--- src/rtl/fmul_arbiter_if.sv ---
// Requester/response bundle shared between the requesters, the consumer and fmul_arbiter.
// Requesters and the consumer use the master side; the arbiter uses the slave side.
interface fmul_arbiter_if #(
    parameter int NUM_REQ = 4,
    parameter int ID_W    = 2
);
    logic [NUM_REQ-1:0]    req_valid;
    logic [NUM_REQ*32-1:0] req_a;
    logic [NUM_REQ*32-1:0] req_b;
    logic [NUM_REQ-1:0]    req_ready;
    logic                  resp_valid;
    logic [31:0]           resp_data;
    logic [ID_W-1:0]       resp_id;
    logic                  resp_ready;
    logic                  busy;

    modport master (
        output req_valid, req_a, req_b, resp_ready,
        input  req_ready, resp_valid, resp_data, resp_id, busy
    );

    modport slave (
        input  req_valid, req_a, req_b, resp_ready,
        output req_ready, resp_valid, resp_data, resp_id, busy
    );
endinterface

--- src/rtl/fmul_arbiter.sv ---
// Round-robin arbiter feeding a shared single-precision multiplier through a
// two-stage pipeline (operand register S1, response register S2).

// Combinational IEEE-754 single multiply. Denormals flush to zero, the mantissa
// truncates, and overflow/underflow saturate to signed infinity/zero.
module FMul (
    input  logic [31:0] a,
    input  logic [31:0] b,
    output logic [31:0] p
);
    logic        sign;
    logic        a_zero, b_zero, a_inf, b_inf, a_nan, b_nan;
    logic [24:0] prod_hi;
    logic [9:0]  esum;
    logic [22:0] frac;

    always_comb begin
        sign    = a[31] ^ b[31];
        a_zero  = (a[30:23] == 8'h00);
        b_zero  = (b[30:23] == 8'h00);
        a_inf   = (a[30:23] == 8'hFF) && (a[22:0] == 23'd0);
        b_inf   = (b[30:23] == 8'hFF) && (b[22:0] == 23'd0);
        a_nan   = (a[30:23] == 8'hFF) && (a[22:0] != 23'd0);
        b_nan   = (b[30:23] == 8'hFF) && (b[22:0] != 23'd0);
        prod_hi = 25'(({24'd0, 1'b1, a[22:0]} * {24'd0, 1'b1, b[22:0]}) >> 23);
        esum    = {2'b00, a[30:23]} + {2'b00, b[30:23]} + {9'd0, prod_hi[24]};
        frac    = prod_hi[24] ? prod_hi[23:1] : prod_hi[22:0];
        p       = {sign, 8'(esum - 10'd127), frac};

        if (a_nan || b_nan || (a_inf && b_zero) || (b_inf && a_zero)) begin
            p = 32'h7F800001;
        end else if (a_inf || b_inf || esum >= 10'd382) begin
            p = {sign, 8'hFF, 23'd0};
        end else if (a_zero || b_zero || esum <= 10'd127) begin
            p = {sign, 31'd0};
        end
    end
endmodule

module fmul_arbiter #(
    parameter int NUM_REQ = 4,
    parameter int ID_W    = 2
) (
    input  logic          clk,
    input  logic          rst_n,
    fmul_arbiter_if.slave bus
);
    logic                s1_valid_q, s1_valid_d;
    logic [ID_W-1:0]     s1_id_q, s1_id_d;
    logic [31:0]         s1_a_q, s1_a_d;
    logic [31:0]         s1_b_q, s1_b_d;
    logic                resp_valid_q, resp_valid_d;
    logic [ID_W-1:0]     resp_id_q, resp_id_d;
    logic [31:0]         resp_data_q, resp_data_d;
    logic [ID_W-1:0]     rr_ptr_q, rr_ptr_d;

    logic                out_stall, s1_adv, accept_ok, found, handshake;
    int                  scan_idx, grant_idx;
    logic [NUM_REQ-1:0]  req_ready;
    logic [31:0]         fmul_p;

    FMul u_fmul (
        .a (s1_a_q),
        .b (s1_b_q),
        .p (fmul_p)
    );

    // Grant search starts at rr_ptr and wraps; rst_n gating keeps req_ready low during reset.
    always_comb begin
        out_stall = resp_valid_q & ~bus.resp_ready;
        s1_adv    = s1_valid_q & ~out_stall;
        accept_ok = rst_n & (~s1_valid_q | ~out_stall);
        found     = 1'b0;
        grant_idx = 0;
        scan_idx  = 0;
        for (int k = 0; k < NUM_REQ; k++) begin
            scan_idx = int'(rr_ptr_q) + k;
            if (scan_idx >= NUM_REQ) begin
                scan_idx = scan_idx - NUM_REQ;
            end
            if (!found && bus.req_valid[scan_idx]) begin
                found     = 1'b1;
                grant_idx = scan_idx;
            end
        end
        handshake = found & accept_ok;
        req_ready = '0;
        if (handshake) begin
            req_ready[grant_idx] = 1'b1;
        end
    end

    always_comb begin
        s1_valid_d   = s1_valid_q;
        s1_id_d      = s1_id_q;
        s1_a_d       = s1_a_q;
        s1_b_d       = s1_b_q;
        resp_valid_d = resp_valid_q;
        resp_id_d    = resp_id_q;
        resp_data_d  = resp_data_q;
        rr_ptr_d     = rr_ptr_q;

        if (handshake) begin
            s1_valid_d = 1'b1;
            s1_id_d    = ID_W'(grant_idx);
            s1_a_d     = bus.req_a[32*grant_idx +: 32];
            s1_b_d     = bus.req_b[32*grant_idx +: 32];
            rr_ptr_d   = (grant_idx == NUM_REQ - 1) ? '0 : ID_W'(grant_idx + 1);
        end else if (s1_adv) begin
            s1_valid_d = 1'b0;
        end

        if (s1_adv) begin
            resp_valid_d = 1'b1;
            resp_id_d    = s1_id_q;
            resp_data_d  = fmul_p;
        end else if (resp_valid_q && bus.resp_ready) begin
            resp_valid_d = 1'b0;
        end
    end

    always_ff @(posedge clk or negedge rst_n) begin
        if (!rst_n) begin
            s1_valid_q   <= 1'b0;
            s1_id_q      <= '0;
            s1_a_q       <= '0;
            s1_b_q       <= '0;
            resp_valid_q <= 1'b0;
            resp_id_q    <= '0;
            resp_data_q  <= '0;
            rr_ptr_q     <= '0;
        end else begin
            s1_valid_q   <= s1_valid_d;
            s1_id_q      <= s1_id_d;
            s1_a_q       <= s1_a_d;
            s1_b_q       <= s1_b_d;
            resp_valid_q <= resp_valid_d;
            resp_id_q    <= resp_id_d;
            resp_data_q  <= resp_data_d;
            rr_ptr_q     <= rr_ptr_d;
        end
    end

    assign bus.req_ready  = req_ready;
    assign bus.resp_valid = resp_valid_q;
    assign bus.resp_id    = resp_id_q;
    assign bus.resp_data  = resp_data_q;
    assign bus.busy       = s1_valid_q | resp_valid_q;
endmodule

--- src/flat_wrapper.sv ---
// flat-port wrapper written by rule: the top's interface ports become plain ports
module fmul_arbiter_flat 
#(
    parameter int NUM_REQ = 4,
    parameter int ID_W    = 2
)
  (clk, rst_n, bus_req_valid, bus_req_a, bus_req_b, bus_resp_ready, bus_req_ready, bus_resp_valid, bus_resp_data, bus_resp_id, bus_busy);
  fmul_arbiter_if #(.NUM_REQ(NUM_REQ), .ID_W(ID_W)) bus_i ();
  input  logic clk;
  input  logic rst_n;
  input wire logic [$bits(bus_i.req_valid)-1:0] bus_req_valid;
  input wire logic [$bits(bus_i.req_a)-1:0] bus_req_a;
  input wire logic [$bits(bus_i.req_b)-1:0] bus_req_b;
  input wire logic [$bits(bus_i.resp_ready)-1:0] bus_resp_ready;
  output wire logic [$bits(bus_i.req_ready)-1:0] bus_req_ready;
  output wire logic [$bits(bus_i.resp_valid)-1:0] bus_resp_valid;
  output wire logic [$bits(bus_i.resp_data)-1:0] bus_resp_data;
  output wire logic [$bits(bus_i.resp_id)-1:0] bus_resp_id;
  output wire logic [$bits(bus_i.busy)-1:0] bus_busy;
  assign bus_i.req_valid = bus_req_valid;
  assign bus_i.req_a = bus_req_a;
  assign bus_i.req_b = bus_req_b;
  assign bus_i.resp_ready = bus_resp_ready;
  assign bus_req_ready = bus_i.req_ready;
  assign bus_resp_valid = bus_i.resp_valid;
  assign bus_resp_data = bus_i.resp_data;
  assign bus_resp_id = bus_i.resp_id;
  assign bus_busy = bus_i.busy;
  fmul_arbiter #(.NUM_REQ(NUM_REQ), .ID_W(ID_W)) u_core (.clk(clk), .rst_n(rst_n), .bus(bus_i));
endmodule
--- config.mk ---
export PLATFORM = asap7
export DESIGN_NAME = fmul_arbiter_flat
export DESIGN_NICKNAME = d
export VERILOG_FILES = /design/src/rtl/fmul_arbiter_if.sv /design/src/rtl/fmul_arbiter.sv /design/src/flat_wrapper.sv
export SDC_FILE = /design/constraint.sdc
export NUM_CORES = 2
export LEC_CHECK = 0
export BUFFER_PORTS_ARGS = -buffer_cell BUFx2_ASAP7_75t_R
export CELL_PAD_IN_SITES_DETAIL_PLACEMENT = 1
export CELL_PAD_IN_SITES_GLOBAL_PLACEMENT = 2
export CORE_AREA = 1 1 31.9 32.1
export CORNER = TC
export DETAILED_ROUTE_END_ITERATION = 8
export DIE_AREA = 0 0 32.9 33.1
export PLACE_DENSITY = 0.79
export SETUP_SLACK_MARGIN = 2.0
export SYNTH_ARGS = -nofsm -noshare
export SYNTH_HDL_FRONTEND = slang
export SYNTH_SLANG_ARGS = --single-unit
--- constraint.sdc ---
# times in ps, capacitances in fF
create_clock -name clk -period 1900 [get_ports clk]
set_input_delay 190 -clock clk [delete_from_list [all_inputs] [get_ports clk]]
set_output_delay 190 -clock clk [all_outputs]
set_load 2 [all_outputs]
After elaboration in Yosys (flattened, before gate mapping). Cells that the tools add are included.

Flip-flop bits (word level): 104. Output and inout port bits: 40. Logic and storage cells: 112.

$add $sub $neg: 11. $mul: 1. Magnitude comparators: 12. Eq/ne operators: 3. Shift-type cells: 2. Muxes and demuxes: 36. Bitwise gates (word level): 10. Reduce and logical (&&, ||, !) cells: 29.

Operators with widths (number): 2-to-1 mux 32 bit (9); variable part select 128 x 32 -> 32 bit (2); less-than comparator 32 x 4 -> 1 bit (second input constant) (5); >= comparator 32 x 4 -> 1 bit (second input constant) (3); subtractor 32 x 4 -> 32 bit (second input constant) (3); 2-to-1 mux 31 bit (2); multiplier 24 x 24 -> 48 bit (1); logical NOT 23 bit (2); nonzero test 23 bit (2); equality test 32 x 3 -> 1 bit (second input constant) (1); >= comparator 32 x 1 -> 1 bit (second input constant) (1); 2-to-1 mux 23 bit (1); 2-to-1 mux 1 bit (17); equality test 8 bit (second input constant) (2); logical NOT 8 bit (2); logical AND 1 bit (11); adder 9 x 1 -> 10 bit (1); >= comparator 10 x 9 -> 1 bit (second input constant) (1); <= comparator 10 x 7 -> 1 bit (second input constant) (1); adder 8 x 8 -> 9 bit (1); binary-select mux 1 bit (select 2 bit) (4); subtractor 8 x 7 -> 8 bit (second input constant) (1); logical OR 1 bit (7); adder 2 x 2 -> 3 bit (second input constant) (2); 13 further kinds (22).

Logic depth before layout (Yosys ltp).
Word-level depth: 20. Mapped depth: 47. Mapped depth without buffers: 41.

Hierarchy. From an unflattened synthesis, not the netlist that was laid out.

Cell total of the unflattened synthesis: 3474. Area total of the unflattened synthesis: 377.666 µm².

By module, submodules not included: FMul (instances 1, cells an instance 2622, area each 269.424 µm²); fmul_arbiter (instances 1, cells an instance 852, area each 108.242 µm²).

Least setup slack after synthesis. OpenSTA, ideal clock, no wires.

Kind: register to register. Start point: register u_core.s1_b_q[7]. End point: register u_core.resp_data_q[13] (netlist: u_core.bus.resp_data[13]). Arrival time: 1493.5 ps. Data required time: 1878.7 ps. Path slack: 385.1 ps. Cell stages (with the launch flop): 47. Path buffers: 6. Clock period less this slack: 1514.9 ps. Cell sequence: DFFASRHQNx1 -> BUFx2 -> BUFx2 -> BUFx2 -> NOR2x1 -> FAx1 -> INVx1 -> FAx1 -> INVx1 -> FAx1 -> INVx1 -> FAx1 -> INVx1 -> FAx1 -> INVx1 -> FAx1 -> INVx1 -> FAx1 -> [11 not listed] -> INVx2 -> BUFx3 -> FAx1 -> INVx1 -> MAJx2 -> MAJx2 -> MAJx2 -> MAJx2 -> MAJx2 -> MAJx2 -> XNOR2x2 -> AO21x1 -> BUFx2 -> INVx1 -> AND2x2 -> BUFx2 -> OA21x2 -> AO221x1.

Longest elaborated chain between the ends: 7. Elaborated cells on any way between the ends: 19. Classes of those cells: add/sub (1); mul (1); order compare (2); mux (4); reduce/logical (11).

Ends and longest elaborated chain: from (decl) (line fmul_arbiter.sv:51) `logic [31:0] s1_b_q, s1_b_d;`; from (signal assigned) (line fmul_arbiter.sv:127) `s1_b_q <= '0;`; from (signal assigned) (line fmul_arbiter.sv:136) `s1_b_q <= s1_b_d;`; multiplier 24 x 24 -> 48 bit (line fmul_arbiter.sv:25) `prod_hi = 25'(({24'd0, 1'b1, a[22:0]} * {24'd0, 1'b1, b[22:0]}) >> 23);`; adder 9 x 1 -> 10 bit (line fmul_arbiter.sv:26) `esum = {2'b00, a[30:23]} + {2'b00, b[30:23]} + {9'd0, prod_hi[24]};`; <= comparator 10 x 7 -> 1 bit (line fmul_arbiter.sv:34) `end else if (a_zero || b_zero || esum <= 10'd127) begin`; logical OR 1 bit (line fmul_arbiter.sv:34); 2-to-1 mux 31 bit (line fmul_arbiter.sv:34); 2-to-1 mux 31 bit (line fmul_arbiter.sv:32) `end else if (a_inf || b_inf || esum >= 10'd382) begin`; 2-to-1 mux 32 bit * (line fmul_arbiter.sv:30) `if (a_nan || b_nan || (a_inf && b_zero) || (b_inf && a_zero)) begin`; to (signal assigned) (line fmul_arbiter.sv:139) `resp_data_q <= resp_data_d;`; to (decl) (line fmul_arbiter.sv:54) `logic [31:0] resp_data_q, resp_data_d;`.

Mark *: on every way between the ends. The rest lies on a longest branch, timed or not. A chain may end at the register's enable or synchronous reset.

Final worst setup path.
Start point: register u_core.s1_b_q[1]. End point: register u_core.resp_data_q[19] (netlist: u_core.bus.resp_data[19]).

The elaborated chain is that of the path after synthesis.

==> flow_summary_export.csv <==
group,metric,value,unit
clock_network,cts_buffers,9,
placed_design,placedCellCount,3830,
timing,maxClockFrequency,0.593,GHz
die,io_pins,303,
synth,cell_taking_the_most_area_after_synthesis,"FAx1_ASAP7_75t_R",
timing,final_period_minus_worst_setup_slack,1685,ps
timing,tightestPinTransition,233,ps
timing,final-hold-violation-count,0,
clock_network,post-cts-setup-buffers,0,
route,avgRoutedWirePerCell,2.64,µm
synth,synth_common_cells,"INVx1_ASAP7_75t_R (874), NOR2x1_ASAP7_75t_R (489), FAx1_ASAP7_75t_R (467)",
die,cell_rows,114,
flow_run,max_cap_viol_count,0,
synth,ys_seq_elements,104,
cells_and_area,drive_above_1_share,0.290,
die,dieArea,1090,µm²
cells_and_area,nNetsFinal,4285,
die,floorplan.initialDensity,0.378,
clock_network,clock_tree.buffer_depth,2,
route,via_count,26502,
synth,syn_std_cell_area,359,µm²
worst_setup_path,critPathCaptureType,"flop",
cells_and_area,n_fill_cell,6461,
route,routed.top_layer,"M5",
timing,fin_worst_setup_slack,215,ps
timing,finalSetupViolCount,0,
clock_network,post_cts_resize_count,0,
die,chipWidth,32.9,µm
clock_network,cts_hold_repair.buffers,0,
route,detailed_router_s_first_iteration_violation_count,626,
route,drt_first_pass_iters,4,
placed_design,place_ws,214,ps
cells_and_area,synthToLayoutAreaGrowth,7.77,%
placed_design,gpl.final_weighted_congestion,0.605,
route,viasPerCell,6.89,
synth,synthMostInstantiatedCell,"INVx1_ASAP7_75t_R",
clock_network,cts_htree_levels,3,
route,wl_m4,1060,µm
timing,rsz0062_at_grt,"false",
timing,setup_total_negative_slack,0,ps
route,routed_wirelength,10100,µm
route,wirelength_m2,3780,µm
cells_and_area,diodes,0,
synth,share_of_synthesized_area_occupied_by_flip_flops_and_latches,0.110,
synth,dominantRegCellSynth,"DFFASRHQNx1_ASAP7_75t_R",
clock_network,clk_pin_slew,22,ps
grt,groute.usage.overall,0.114,
worst_setup_path,worst_path_largest_cell_delay,128,ps
placed_design,port-buffer-count,302,
synth,async_flop_share,1.00,
route,drc,0,
grt,grt_remaining_overflow,0,
synth,syn_inst,3288,
synth,synthTopCellsByArea,"FAx1_ASAP7_75t_R (27%), NOR2x1_ASAP7_75t_R (12%), DFFASRHQNx1_ASAP7_75t_R (11%)",
cells_and_area,final_util,0.408,
timing,timing_max_transition_violations_final,0,
synth,post-synth-top-area-fraction,0.266,
timing,fin_worst_skew,6.16,ps
route,final_antenna_net_count,0,
clock_network,clock_latency_late_sink,64,ps
route,m3_length,5010,µm
worst_setup_path,start_kind,"flop",
timing,min_period_over_period,0.887,
timing,slew-limit-headroom,0.272,
worst_setup_path,crit_buf_inv,4,
synth,post_synth.cell_area_avg,0.109,µm²
die,core_area,949,µm²
worst_setup_path,timing.critical_path.required,1944,ps
clock_network,cts_tree,"built",
worst_setup_path,timing.critical_path.slowest_stage_cell,"DFFASRHQNx1_ASAP7_75t_R",
placed_design,place.detailed.hpwl,8570,µm
worst_setup_path,cp.arrival,1729,ps
run_status,status,"completed",
clock_network,numClockSinks,104,
min_path,min-delay-path-class,"reg -> reg",
cells_and_area,finish.cell_count_without_fillers,3846,
worst_setup_path,cp_max_fo,24,
worst_setup_path,cpLargestDelayFamily,"adder cells",
grt,grt_start_max_net_pins,102,
clock_network,clockRootBuffer,"BUFx8_ASAP7_75t_R",
grt,grt_pass1_vias,26107,
grt,grt_first_pass_wirelength,15400,µm
synth,yosysWarningCount,1,
synth,post_synth_num_cell_types,43,
worst_setup_path,worstSetupPathType,"reg -> reg",
die,floorplan.die.height,33.1,µm
==> kinds of logic after synthesis <==
| group | Yosys count | share of synthesized area |
|---|---|---|
| flip-flops | 104 | 0.110 |
| AND/OR/NAND/NOR | 977 | 0.241 |
| adder cells (fa/ha/maj) | 533 | 0.290 |
| buffers and inverters | 1076 | 0.148 |
| AO/OA/AOI/OAI | 403 | 0.124 |
| XOR/XNOR | 194 | 0.0867 |
| other | 1 | 0.000122 |
==> metrics by stage <==
| stage | instance area [µm²] | hold slack, ps |
|---|---|---|
| 5_1_grt | 387 | 59.6 |
| 6_report | 387 | 57.0 |
| 2_1_floorplan | 363 | 54.8 |
| 3_5_place_dp | 384 | 57.2 |
| 4_1_cts | 387 | 56.8 |
| 3_3_place_gp | 384 | 57.0 |
==> state kept, by name, summed over array words and instances, names as in the netlist <==
register	flops
u_core.bus.resp_data	32
u_core.s1_a_q	32
u_core.s1_b_q	32
u_core.bus.resp_id	2
u_core.rr_ptr_q	2
u_core.s1_id_q	2
u_core.bus.resp_valid	1
u_core.s1_valid_q	1
==> final timing paths <==
check	from	end	slack, ps	cells past startpoint
worst max-delay path	u_core.s1_b_q[1]	u_core.bus.resp_data[19]	215	35
worst min-delay path	u_core.bus.resp_data[31]	u_core.bus.resp_data[31]	57	1
worst max register to register	u_core.s1_b_q[1]	u_core.bus.resp_data[19]	215	35
worst min register to register	u_core.bus.resp_data[31]	u_core.bus.resp_data[31]	57	1
max in group asynchronous	rst_n	u_core.bus.resp_data[12]	1647	2
min in group asynchronous	rst_n	u_core.rr_ptr_q[1]	117	1
==> cell type report <==
type | count | area [µm²] | area share
repair buffers | 354 | 27.0 | 0.0699
multi-input cells | 2107 | 266 | 0.688
well taps | 286 | 8.34 | 0.0216
clock buffers | 10 | 1.65 | 0.00426
tie cells | 104 | 4.55 | 0.0118
inverters | 875 | 38.3 | 0.0990
flip-flops and latches | 104 | 39.4 | 0.102
clock inverters | 6 | 1.30 | 0.00335
==> per-layer routing <==
layer  vias up  global-route usage
M7           -                   0
M6           0                   0
M5           0              0.0212
M4         181              0.0395
M3        1472               0.232
M2       15675               0.263
M1        9174                   -
==> layout by cell type, fill, tap and decap left out, types with 23 or more instances in the layout <==
cell type / instances
DFFASRHQNx1_ASAP7_75t_R: 104
TIEHIx1_ASAP7_75t_R: 104
BUFx3_ASAP7_75t_R: 45
OAI21x1_ASAP7_75t_R: 23
AND3x1_ASAP7_75t_R: 36
OR3x1_ASAP7_75t_R: 48
OR2x2_ASAP7_75t_R: 135
XOR2x2_ASAP7_75t_R: 71
FAx1_ASAP7_75t_R: 467
AO32x1_ASAP7_75t_R: 25
AO21x1_ASAP7_75t_R: 154
AND2x2_ASAP7_75t_R: 148
BUFx2_ASAP7_75t_R: 302
INVx1_ASAP7_75t_R: 874
AO22x1_ASAP7_75t_R: 36
AO221x1_ASAP7_75t_R: 24
NAND2x1_ASAP7_75t_R: 70
NOR2x1_ASAP7_75t_R: 489
MAJx2_ASAP7_75t_R: 66
XNOR2x2_ASAP7_75t_R: 122
OA21x2_ASAP7_75t_R: 77
Power is left out: the tool's default activity adds up to more than one toggle a clock period on the data nets, which glitch-free logic cannot reach.
